===== src/rtl/pointconv_pkg.sv =====
// Shared constants, FSM encoding and lane record for the point-conv input feeder.
// Entry words arrive as {position, value}, which matches lane_t bit for bit.
package pointconv_pkg;

    localparam int LANES     = 8;
    localparam int DW        = 32;
    localparam int AW        = 12;
    localparam int MAPW      = 5;
    localparam int NVW       = 6;
    localparam int LANE_IDXW = $clog2(LANES);

    localparam logic [1:0] GUARD_CYCLES = 2'd2;

    typedef enum logic [3:0] {
        ST_IDLE,
        ST_CNT,
        ST_CNTW,
        ST_SWITCH,
        ST_FETCH,
        ST_ARM,
        ST_FIRE,
        ST_HOLD,
        ST_NEXT,
        ST_DONE
    } feeder_state_e;

    typedef struct packed {
        logic [DW-1:0] pos;
        logic [DW-1:0] val;
    } lane_t;

    // Entries carried by the next beat: min(remaining, LANES).
    function automatic logic [NVW-1:0] beat_lanes(input logic [AW-1:0] remaining);
        if (remaining >= AW'(LANES)) begin
            return NVW'(LANES);
        end
        return NVW'(remaining);
    endfunction

endpackage


===== src/rtl/pointconv_lane_packer.sv =====
// Collects entry-memory read data into lanes; capture is one cycle after each issued read.
// No backpressure of its own: lanes change only on clear or capture, so they hold while the FSM waits.
module pointconv_lane_packer
    import pointconv_pkg::*;
(
    input  logic                  clk,
    input  logic                  reset_n,
    input  logic                  clear,
    input  logic                  rd_issue,
    input  logic [2*DW-1:0]       ent_data,
    output logic [LANES*DW-1:0]   outdata,
    output logic [LANES*DW-1:0]   outposition
);

    lane_t                 lanes_q [LANES];
    logic                  cap_vld_q;
    logic [LANE_IDXW-1:0]  wr_idx_q;

    always_ff @(posedge clk or negedge reset_n) begin
        if (!reset_n) begin
            cap_vld_q <= 1'b0;
            wr_idx_q  <= '0;
            for (int i = 0; i < LANES; i++) begin
                lanes_q[i] <= '0;
            end
        end else begin
            cap_vld_q <= rd_issue;
            // Clearing at beat start leaves the unused tail lanes at zero.
            if (clear) begin
                wr_idx_q <= '0;
                for (int i = 0; i < LANES; i++) begin
                    lanes_q[i] <= '0;
                end
            end else if (cap_vld_q) begin
                lanes_q[wr_idx_q] <= lane_t'(ent_data);
                wr_idx_q          <= wr_idx_q + LANE_IDXW'(1);
            end
        end
    end

    always_comb begin
        outdata     = '0;
        outposition = '0;
        for (int i = 0; i < LANES; i++) begin
            outdata[i*DW +: DW]     = lanes_q[i].val;
            outposition[i*DW +: DW] = lanes_q[i].pos;
        end
    end

endmodule


===== src/rtl/pointconv_feeder.sv =====
// Walks the sparse activation store map by map, delivering beats of up to LANES entries; a beat fires lanes+2 cycles after rdy_in.
// Beat outputs hold until the engine re-asserts rdy_in, which is ignored for 2 cycles after each map switch or beat.
module pointconv_feeder
    import pointconv_pkg::*;
(
    input  logic                  clk,
    input  logic                  reset_n,
    input  logic                  start,
    input  logic [MAPW:0]         num_inmaps,
    output logic [MAPW-1:0]       cnt_addr,
    input  logic [AW-1:0]         cnt_data,
    output logic [AW-1:0]         ent_addr,
    input  logic [2*DW-1:0]       ent_data,
    output logic [LANES*DW-1:0]   outdata,
    output logic [LANES*DW-1:0]   outposition,
    output logic [MAPW-1:0]       inmap_out,
    output logic [NVW-1:0]        num_vals,
    output logic                  valid_out,
    input  logic                  rdy_in,
    output logic                  layer_done,
    output logic                  busy
);

    localparam logic [MAPW:0] MAP_ONE = (MAPW+1)'(1);

    feeder_state_e    state_q, state_d;
    logic [MAPW:0]    map_q, num_maps_q;
    logic [AW-1:0]    remaining_q, ptr_q;
    logic [1:0]       guard_q;
    logic [NVW-1:0]   lanes_q, fetch_cnt_q;

    logic             guard_done, last_read, map_last;
    logic             start_acc, beat_start, rd_issue, fire_next;

    assign guard_done = (guard_q == '0);
    assign last_read  = (fetch_cnt_q == lanes_q - NVW'(1));
    assign map_last   = ((map_q + MAP_ONE) == num_maps_q);

    assign cnt_addr = map_q[MAPW-1:0];
    assign ent_addr = ptr_q;

    always_ff @(posedge clk or negedge reset_n) begin
        if (!reset_n) begin
            state_q <= ST_IDLE;
        end else begin
            state_q <= state_d;
        end
    end

    always_comb begin
        state_d = state_q;
        case (state_q)
            ST_IDLE, ST_DONE: begin
                if (start) begin
                    state_d = (num_inmaps == '0) ? ST_DONE : ST_CNT;
                end
            end
            ST_CNT:    state_d = ST_CNTW;
            ST_CNTW:   state_d = (cnt_data == '0) ? ST_NEXT : ST_SWITCH;
            ST_SWITCH: if (guard_done) state_d = ST_FETCH;
            ST_FETCH:  if (last_read) state_d = ST_ARM;
            ST_ARM:    if (rdy_in) state_d = ST_FIRE;
            ST_FIRE:   state_d = ST_HOLD;
            ST_HOLD: begin
                if (guard_done && rdy_in) begin
                    state_d = (remaining_q != '0) ? ST_FETCH : ST_NEXT;
                end
            end
            ST_NEXT:   state_d = map_last ? ST_DONE : ST_CNT;
            default:   state_d = ST_IDLE;
        endcase
    end

    always_comb begin
        valid_out  = (state_q == ST_FIRE);
        layer_done = (state_q == ST_DONE);
        busy       = (state_q != ST_IDLE) && (state_q != ST_DONE);
        start_acc  = start && ((state_q == ST_IDLE) || (state_q == ST_DONE));
        rd_issue   = (state_q == ST_FETCH);
        beat_start = (state_d == ST_FETCH) && (state_q != ST_FETCH);
        fire_next  = (state_q == ST_ARM) && rdy_in;
    end

    always_ff @(posedge clk or negedge reset_n) begin
        if (!reset_n) begin
            map_q       <= '0;
            num_maps_q  <= '0;
            remaining_q <= '0;
            ptr_q       <= '0;
            guard_q     <= '0;
            lanes_q     <= '0;
            fetch_cnt_q <= '0;
            inmap_out   <= '0;
            num_vals    <= '0;
        end else begin
            if (start_acc) begin
                map_q      <= '0;
                num_maps_q <= num_inmaps;
            end else if (state_q == ST_NEXT) begin
                map_q <= map_q + MAP_ONE;
            end

            if (state_q == ST_CNTW) begin
                remaining_q <= cnt_data;
            end else if (state_q == ST_FIRE) begin
                remaining_q <= remaining_q - AW'(lanes_q);
            end

            // Engine rdy lags inmap/valid changes, so it is not trusted until this runs out.
            if ((state_q == ST_CNTW) || (state_q == ST_FIRE)) begin
                guard_q <= GUARD_CYCLES;
            end else if (guard_q != '0) begin
                guard_q <= guard_q - 2'd1;
            end

            if (state_q == ST_SWITCH) begin
                inmap_out <= map_q[MAPW-1:0];
            end

            // Maps sit back to back, so the pointer only restarts on a new layer; it wraps modulo 2^AW.
            if (start_acc) begin
                ptr_q <= '0;
            end else if (rd_issue) begin
                ptr_q <= ptr_q + AW'(1);
            end

            if (beat_start) begin
                lanes_q     <= beat_lanes(remaining_q);
                fetch_cnt_q <= '0;
            end else if (rd_issue) begin
                fetch_cnt_q <= fetch_cnt_q + NVW'(1);
            end

            if (fire_next) begin
                num_vals <= lanes_q;
            end
        end
    end

    pointconv_lane_packer u_packer (
        .clk         (clk),
        .reset_n     (reset_n),
        .clear       (beat_start),
        .rd_issue    (rd_issue),
        .ent_data    (ent_data),
        .outdata     (outdata),
        .outposition (outposition)
    );

endmodule


===== config.mk =====
export PLATFORM = ihp-sg13g2
export DESIGN_NAME = pointconv_feeder
export DESIGN_NICKNAME = d
export VERILOG_FILES = /design/src/rtl/pointconv_pkg.sv /design/src/rtl/pointconv_lane_packer.sv /design/src/rtl/pointconv_feeder.sv
export SDC_FILE = /design/constraint.sdc
export NUM_CORES = 1
export LEC_CHECK = 0
export ABC_AREA = 1
export ABC_CLOCK_PERIOD_IN_PS = 3100
export BUFFER_PORTS_ARGS = -buffer_cell sg13g2_buf_1
export CAP_MARGIN = 10
export CORE_ASPECT_RATIO = 0.6
export CORE_UTILIZATION = 59
export DETAILED_ROUTE_END_ITERATION = 10
export GPL_TIMING_DRIVEN = 0
export PLACE_DENSITY = 0.88
export SYNTH_ARGS = -nofsm -noshare
export SYNTH_HDL_FRONTEND = slang
export SYNTH_SLANG_ARGS = --single-unit

===== constraint.sdc =====
create_clock -name clk -period 3.1 [get_ports clk]
set_input_delay 0.31 -clock clk [delete_from_list [all_inputs] [get_ports clk]]
set_output_delay 0.31 -clock clk [all_outputs]
set_load 0.01 [all_outputs]

==> flow_metrics.env, run 1 <==
export IMPL_synth_area_leaders="dfrbpq_1, nand3_1, o21ai_1, inv_1, buf_8"
export IMPL_outcome="complete, but fails checks"
export IMPL_cts_hold_buf=0
export IMPL_cp_data_arrival_time_ns=3.15
export IMPL_core_um2=80820
export IMPL_finalClockSkew_ns=0.01268
export IMPL_synth_seq_cells=577
export IMPL_critPathCaptureType="register"
export IMPL_dr_pass1_iters=5
export IMPL_cts_buffers=90
export IMPL_gr_usage_metal3=0.2950
export IMPL_cts_setup_buffers=0
export IMPL_max_freq_ghz=0.3375
export IMPL_path_buf_inv=11
export IMPL_drv_fanout=1
export IMPL_grt_busiest_layer="Metal2"
export IMPL_htreeDepth=4
export IMPL_timing_rr_start="state_q[0]"
export IMPL_final_period_utilization=0.9557
export IMPL_area_growth_synth_to_final_pct=22.05
export IMPL_stdcell_count=3701
export IMPL_clock_latency_ns=0.33
export IMPL_synth_seq_area_share=0.5864
export IMPL_drv_slew=0
export IMPL_dieArea_um2=103600
export IMPL_metal2_usage=0.4181
export IMPL_clk_pin_slew_ns=0.03
export IMPL_drv_cap=0
export IMPL_synthFlopType="dfrbpq_1"
export IMPL_dp_slack_ns=-0.2036
export IMPL_startpoint_type="register"
export IMPL_finalSetupTns_ns=0
export IMPL_post_dp_cell_area_um2=54370
export IMPL_cp_startpoint="state_q[0]"
export IMPL_via_per_inst=6.738
export IMPL_required_ns=3.29
export IMPL_min_period_ns=2.963
export IMPL_fin_util=0.7279
export IMPL_path_cells="inv_2, nand3_1, buf_8, nor2_2, buf_8, buf_1, a21oi_2, and3_1, nand3_1, a21oi_2, nand2_2, buf_8, buf_16, buf_1, nand2b_2, buf_8, buf_1, buf_8, buf_1, o21ai_1"
export IMPL_cp_slowest_cell="buf_1"
export IMPL_postSynthAreaPerCell_um2=17.51
export IMPL_clkSinkCount=577
export IMPL_totalPowerFinal_mw=33.85
export IMPL_synth_cell_types=34
export IMPL_die_w_um=404.0
export IMPL_clockBufferDepth=3
export IMPL_wl_per_cell_um=40.12
export IMPL_peakVddDrop_mv=10.23
export IMPL_hold_viol_final=0
export IMPL_layout_common_cells="buf_1, dfrbpq_1, nand3_1, inv_1, o21ai_1"
export IMPL_worst_setup_path_type="reg -> reg"
export IMPL_initial_core_util=0.5964
export IMPL_synth_top_cell_area_share=0.5864
export IMPL_dp_hpwl_um=113400
export IMPL_slew_headroom=0.7804
export IMPL_num_fill_cells=3180
export IMPL_cts_tree="built"
export IMPL_synth_area_um2=48200
export IMPL_vias=24937
export IMPL_drcViolationCount=0
export IMPL_taps=0
export IMPL_cp_common_cell="buf_8"
export IMPL_ios=629
export IMPL_setup_viol=0
export IMPL_grt_usage=0.1801
export IMPL_final_common_cell="buf_1"
export IMPL_overflow=0
export IMPL_p_leak_nw=1866
export IMPL_hp_start="num_inmaps[4]"
export IMPL_num_antenna_cells=0
export IMPL_nets=3780
export IMPL_violations="fanout limit"
export IMPL_max_stage_delay_ns=0.42
export IMPL_min_path_type="in -> reg"
export IMPL_rows=58
export IMPL_finalWorstSetupSlack_ns=0.1375
export IMPL_power_density_nw_per_um2=575.4
export IMPL_drive_above_1_share=0.07998
export IMPL_grt_max_degree=17
export IMPL_yosysWarnings=1
export IMPL_crit_family="buffers and inverters"
export IMPL_antenna_found_initial=0
export IMPL_die_h_um=256.4
export IMPL_drt_iter0_markers=2348
export IMPL_holdWs_ns=0.1843
export IMPL_routed_wl_um=148500
export IMPL_finalWeightedCongestion=0.5810
export IMPL_grt_pass1_wl_um=209400
export IMPL_synth_cells=2753
export IMPL_final_area_um2=58830
export IMPL_postRouteAntennaNets=0
export IMPL_use_metal4=0.01735
export IMPL_portBuffers=562
export IMPL_rsz0062_at_grt="false"
export IMPL_worst_slew_pin_transition_ns=0.5505
export IMPL_cp_max_fo=8
export IMPL_grt_pass1_vias=24226
export IMPL_cts_root_buf="buf_16"
export IMPL_dp_cells=3602
export IMPL_synth_area_leader_cell="dfrbpq_1"
## final cells by class
class | count | area [um2] | area share
tie cells | 2 | 14.52 | 0.0002467
clock buffers | 98 | 4445 | 0.07556
plain buffers | 280 | 4462 | 0.07584
multi-input cells | 1363 | 12540 | 0.2131
flip-flops and latches | 577 | 28270 | 0.4805
clock inverters | 1 | 5.443 | 0.00009252
repair buffers | 848 | 6169 | 0.1049
inverters | 532 | 2930 | 0.04981
## layer usage
layer   up-vias  wire [um]
Metal1    11251          -
Metal4       61      13180
Metal3     1680      67350
Metal2    11945      66560
Metal5        -       1388
## cell families after synthesis
family,Yosys count,synth area share
multiplexers,6,0.002258
flip-flops,577,0.5864
other,1,0.0001506
AND/OR/NAND/NOR,816,0.1529
XOR/XNOR,22,0.006625
AO/OA/AOI/OAI,519,0.09838
buffers and inverters,812,0.1533
## where the power goes
part           total (mW)  switching [mW]  internal [mW]
combinational        12.1            7.10           4.97
clock                6.92            2.33           4.59
sequential           14.9            1.02           13.8
total                33.9            10.4           23.4
## worst reg2reg max path: stages, from the launching register on
cell and delay (ns):
dfrbpq_1 0.22, inv_2 0.08, nand3_1 0.10, buf_8 0.10, nor2_2 0.03, buf_8 0.07
buf_1 0.17, a21oi_2 0.13, and3_1 0.14, nand3_1 0.10, a21oi_2 0.11, nand2_2 0.07
buf_8 0.10, buf_16 0.08, buf_1 0.22, nand2b_2 0.08, buf_8 0.09, buf_1 0.42
buf_8 0.20, buf_1 0.21, o21ai_1 0.12
## cell usage after synthesis (16+ instances only)
cell type	number
nor3_1	27
dfrbpq_1	577
nand2_1	99
nor2_1	49
buf_1	140
buf_8	60
buf_16	31
inv_1	523
buf_4	33
nand3_1	529
nand4_1	53
buf_2	16
o21ai_1	492
## sequential cells by signal (all words and copies together) (netlist names), 5 cells and up
register,cells
num_maps_q,6
map_q,6
fetch_cnt_q,6
u_packer.outdata,256
u_packer.outposition,256
remaining_q,12
inmap_out,5
ent_addr,12
## worst paths after layout
path | slack [ns] | depth (start not counted) | to
worst max-delay path | 0.14 | 20 | u_packer.outdata[110]
worst min-delay path | 0.18 | 3 | num_maps_q[4]
worst max register to register | 0.14 | 20 | u_packer.outdata[110]
worst min register to register | 0.29 | 2 | inmap_out[2]
max in group asynchronous | 1.34 | 7 | u_packer.outdata[21]
min in group asynchronous | 0.73 | 3 | u_packer.outposition[51]
## timing repair
| action | 4_1_cts | 5_1_grt |
|---|---|---|
| pin swaps | 0 | 0 |
| endpoints found under the hold margin | 0 | 0 |
| gates resized for setup | 4 | 4 |
| setup endpoints to repair | 91 | 152 |
Power figures use the tool's default switching activity.
==> run 2, diff against run 1 <==
==> constraint.sdc (replaced) <==
create_clock -name clk -period 3.1 [get_ports clk]
set_input_delay 0.155 -clock clk [delete_from_list [all_inputs] [get_ports clk]]
set_output_delay 0.155 -clock clk [all_outputs]
set_load 0.01 [all_outputs]
==> flow_metrics.env, run 2 (synthesis gave the netlist of run 1 again) <==
export IMPL_min_period_ns=2.957
export IMPL_startpoint_type="register"
export IMPL_cts_buffers=90
export IMPL_area_growth_synth_to_final_pct=22.28
export IMPL_cts_root_buf="buf_16"
export IMPL_antenna_found_initial=0
export IMPL_dp_cells=3602
export IMPL_portBuffers=562
export IMPL_overflow=0
export IMPL_vias=25140
export IMPL_slew_headroom=0.7828
export IMPL_finalClockSkew_ns=0.01049
export IMPL_core_um2=80820
export IMPL_drv_slew=0
export IMPL_final_area_um2=58950
export IMPL_taps=0
export IMPL_dieArea_um2=103600
export IMPL_multi_input_area_um2=12540
export IMPL_seq_area_um2=28270
export IMPL_wl_per_cell_um=40.09
export IMPL_num_fill_cells=3166
export IMPL_min_path_type="in -> reg"
export IMPL_power_density_nw_per_um2=574.5
export IMPL_dp_hpwl_um=113400
export IMPL_drv_cap=0
export IMPL_clk_pin_slew_ns=0.03
export IMPL_drive_above_1_share=0.07983
export IMPL_die_w_um=404.0
export IMPL_grt_pass1_vias=24295
export IMPL_drv_fanout=1
export IMPL_grt_usage=0.1807
export IMPL_clockBufferDepth=3
export IMPL_drt_iter0_markers=2205
export IMPL_worst_slew_pin_transition_ns=0.5446
export IMPL_die_h_um=256.4
export IMPL_worst_setup_path_type="reg -> reg"
export IMPL_post_dp_cell_area_um2=54370
export IMPL_stdcell_count=3708
export IMPL_peakVddDrop_mv=10.21
export IMPL_critPathCaptureType="register"
export IMPL_grt_max_degree=17
export IMPL_p_leak_nw=1863
export IMPL_initial_core_util=0.5964
export IMPL_via_per_inst=6.780
export IMPL_outcome="complete, but fails checks"
export IMPL_dr_pass1_iters=5
export IMPL_violations="fanout limit"
export IMPL_layout_common_cells="buf_1, dfrbpq_1, nand3_1, inv_1, o21ai_1"
export IMPL_clkSinkCount=577
export IMPL_cp_data_arrival_time_ns=3.15
export IMPL_num_antenna_cells=0
export IMPL_clock_latency_ns=0.33
export IMPL_cp_max_fo=8
export IMPL_htreeDepth=4
export IMPL_ios=629
export IMPL_final_common_cell="buf_1"
export IMPL_cts_tree="built"
export IMPL_holdWs_ns=0.06593
export IMPL_grt_pass1_wl_um=210100
export IMPL_rsz0062_at_grt="false"
export IMPL_setup_viol=0
export IMPL_hold_viol_final=0
export IMPL_postRouteAntennaNets=0
export IMPL_routed_wl_um=148600
export IMPL_rows=58
export IMPL_finalWeightedCongestion=0.5810
export IMPL_drcViolationCount=0
export IMPL_final_period_utilization=0.9539
export IMPL_required_ns=3.29
export IMPL_nets=3787
export IMPL_max_freq_ghz=0.3382
==> run 2: worst paths after layout <==
kind	slack [ns]	start	end	cells after the start
max	0.14	state_q[0]	u_packer.outdata[110]	20
min	0.07	cnt_data[10]	remaining_q[10]	3
max reg2reg	0.14	state_q[0]	u_packer.outdata[110]	20
min reg2reg	0.29	inmap_out[2]	inmap_out[2]	2
max in group asynchronous	1.48	reset_n	u_packer.outdata[21]	7
min in group asynchronous	0.58	reset_n	u_packer.outposition[51]	3
==> run 2: critical path, cell delays in order (launching register included) <==
cell      delay, ns
dfrbpq_1       0.22
inv_2          0.08
nand3_1        0.10
buf_8          0.10
nor2_2         0.03
buf_8          0.07
buf_1          0.16
a21oi_2        0.13
and3_1         0.14
nand3_1        0.10
a21oi_2        0.11
nand2_2        0.07
buf_8          0.10
buf_16         0.08
buf_1          0.22
nand2b_2       0.08
buf_8          0.09
buf_1          0.43
buf_8          0.20
buf_1          0.21
o21ai_1        0.12
==> run 2: timing repair <==
| action | 4_1_cts | 5_1_grt |
|---|---|---|
| hold endpoints to repair | 7 | 0 |
| hold buffers | 7 | 0 |
| resized for setup | 4 | 4 |
| endpoints found under the setup margin | 91 | 154 |
| setup buffers | 0 | 0 |
==> run 2: metal layers <==
metal	vias to the layer above	wire length [um]	GRT usage
Metal2	12109	66880	0.4194
Metal5	-	1255	0.003912
Metal1	11266	-	-
Metal3	1701	67510	0.2955
Metal4	64	13000	0.01796
==> run 2: area by class of cell <==
cell class              count  area share
plain buffers             280     0.07569
clock buffers              98     0.07541
clock inverters             1  0.00009234
inverters                 532     0.04971
multi-input cells        1363      0.2127
flip-flops and latches    577      0.4795
tie cells                   2   0.0002462
repair buffers            855      0.1066
==> run 2: where the power goes <==
| group | internal [mW] | switching (mW) |
|---|---|---|
| registers | 13.8 | 1.02 |
| clock network | 4.59 | 2.34 |
| logic | 4.97 | 7.10 |
==> run 2: stage by stage <==
stage | power (mW) | util | worst slack, ns | setup TNS, ns
after global placement | 25.81 | 0.6470 | -10.69 | -5969.67
after CTS | 33.66 | 0.7293 | 0.005047 | 0
final | 33.87 | 0.7293 | 0.1429 | 0
after detailed placement | 26.77 | 0.6727 | -0.2036 | -5.073
after floorplan | 21.54 | - | 1.639 | 0
after global routing | 34.98 | 0.7293 | 0.02125 | 0
==> run 3, diff against run 2 <==
- PLACE_DENSITY: 0.88 -> 0.89
==> flow_metrics.env, run 3 (synthesis gave the netlist of run 1 again) <==
export IMPL_path_cells="buf_8, nand3_1, buf_8, nor2_2, buf_8, buf_1, a21oi_2, and3_1, nand3_1, a21oi_2, nand2_2, buf_8, buf_16, buf_2, buf_16, buf_2, buf_4, buf_1, nand3_1, o21ai_1"
export IMPL_top_layer="Metal5"
export IMPL_drt_iter0_markers=2174
export IMPL_p_leak_nw=1879
export IMPL_drv_slew=0
export IMPL_htreeDepth=4
export IMPL_wl_metal4_um=14020
export IMPL_rows=58
export IMPL_dp_hpwl_um=113400
export IMPL_slew_headroom=0.7880
export IMPL_drive_above_1_share=0.08028
export IMPL_vias=25148
export IMPL_wl_metal2_um=67560
export IMPL_clock_latency_ns=0.33
export IMPL_violations="fanout limit"
export IMPL_finalWeightedCongestion=0.5824
export IMPL_startpoint_type="register"
export IMPL_cts_setup_buffers=0
export IMPL_final_area_um2=58980
export IMPL_dp_slack_ns=-0.1409
export IMPL_rrSetupSlack_ns=0.19
export IMPL_grt_max_degree=17
export IMPL_overflow=0
export IMPL_grt_pass1_vias=24330
export IMPL_rsz0062_at_grt="false"
export IMPL_seq_area_um2=28270
export IMPL_wl_metal3_um=68060
export IMPL_cts_tree="built"
export IMPL_final_period_utilization=0.9390
export IMPL_fin_util=0.7298
export IMPL_worst_setup_path_type="reg -> reg"
export IMPL_wl_per_cell_um=40.41
export IMPL_power_density_nw_per_um2=575.2
export IMPL_cp_max_fo=8
export IMPL_min_period_ns=2.911
export IMPL_max_stage_delay_ns=0.25
export IMPL_cts_buffers=90
export IMPL_die_w_um=404.0
export IMPL_area_growth_synth_to_final_pct=22.35
export IMPL_grt_usage=0.1822
export IMPL_cts_root_buf="buf_16"
export IMPL_taps=0
export IMPL_cp_data_arrival_time_ns=3.09
export IMPL_drv_cap=0
export IMPL_drv_fanout=1
export IMPL_drcViolationCount=0
export IMPL_stdcell_count=3712
export IMPL_critPathCaptureType="register"
export IMPL_nets=3791
export IMPL_holdWs_ns=0.06524
export IMPL_via_per_inst=6.775
export IMPL_num_antenna_cells=0
export IMPL_worst_slew_pin_transition_ns=0.5316
export IMPL_post_dp_cell_area_um2=54400
export IMPL_clockBufferDepth=3
export IMPL_grt_pass1_wl_um=211100
export IMPL_final_common_cell="buf_1"
export IMPL_multi_input_area_um2=12540
export IMPL_cp_slowest_cell="buf_1"
export IMPL_postRouteAntennaNets=0
export IMPL_layout_common_cells="buf_1, dfrbpq_1, nand3_1, inv_1, o21ai_1"
export IMPL_hold_viol_final=0
export IMPL_finalSetupTns_ns=0
export IMPL_dieArea_um2=103600
export IMPL_required_ns=3.28
export IMPL_clkSinkCount=577
export IMPL_core_um2=80820
export IMPL_initial_core_util=0.5964
export IMPL_ios=629
export IMPL_portBuffers=562
export IMPL_finalClockSkew_ns=0.01201
export IMPL_cp_common_cell="buf_8"
export IMPL_die_h_um=256.4
export IMPL_min_path_type="in -> reg"
export IMPL_max_freq_ghz=0.3435
export IMPL_totalPowerFinal_mw=33.92
export IMPL_clk_pin_slew_ns=0.03
export IMPL_dr_pass1_iters=5
export IMPL_finalWorstSetupSlack_ns=0.1891
export IMPL_num_fill_cells=3114
export IMPL_peakVddDrop_mv=14.04
export IMPL_routed_wl_um=150000
export IMPL_antenna_found_initial=0
export IMPL_outcome="complete, but fails checks"
export IMPL_dp_cells=3606
export IMPL_setup_viol=0
==> run 3: path summary, 6_finish.rpt <==
check	start	endpoint	depth (start not counted)
hold reg to reg	guard_q[0]	guard_q[0]	1
max in group asynchronous	reset_n	u_packer.outdata[190]	6
min in group asynchronous	reset_n	u_packer.outposition[71]	3
setup reg to reg	state_q[1]	u_packer.outdata[89]	20
setup / recovery	state_q[1]	u_packer.outdata[89]	20
hold / removal	num_inmaps[3]	num_maps_q[3]	2
==> run 3: per-layer routing <==
metal / global-route usage / vias to the layer above
Metal5: 0.0007173 / -
Metal4: 0.02892 / 38
Metal3: 0.2945 / 1715
Metal2: 0.4206 / 12138
Metal1: - / 11257
==> run 3: what timing repair did <==
item | 4_1_cts | 5_1_grt
hold buffers | 7 | 0
pin swaps | 0 | 0
hold endpoints to repair | 7 | 0
cloned | 0 | 0
endpoints found under the setup margin | 139 | 176
gates resized for setup | 5 | 5
==> run 3: worst max-delay path, delay by kind of cell (launching register included) <==
| kind | cells | cell delay (ns) |
|---|---|---|
| flip-flops | 1 | 0.19 |
| buffers and inverters | 11 | 1.71 |
| AO/OA/AOI/OAI | 3 | 0.22 |
| AND/OR/NAND/NOR | 6 | 0.62 |
==> run 3: final cells by class <==
cell class,instances,area share
repair buffers,859,0.1071
tie cells,2,0.0002461
plain buffers,280,0.07565
inverters,532,0.04968
clock inverters,1,0.00009229
multi-input cells,1363,0.2126
clock buffers,98,0.07537
flip-flops and latches,577,0.4793
==> run 3: power breakdown <==
part           switching (mW)  internal, mW  total (mW)
combinational            7.16          4.96        12.1
sequential               1.01          13.8        14.9
clock                    2.35          4.59        6.94
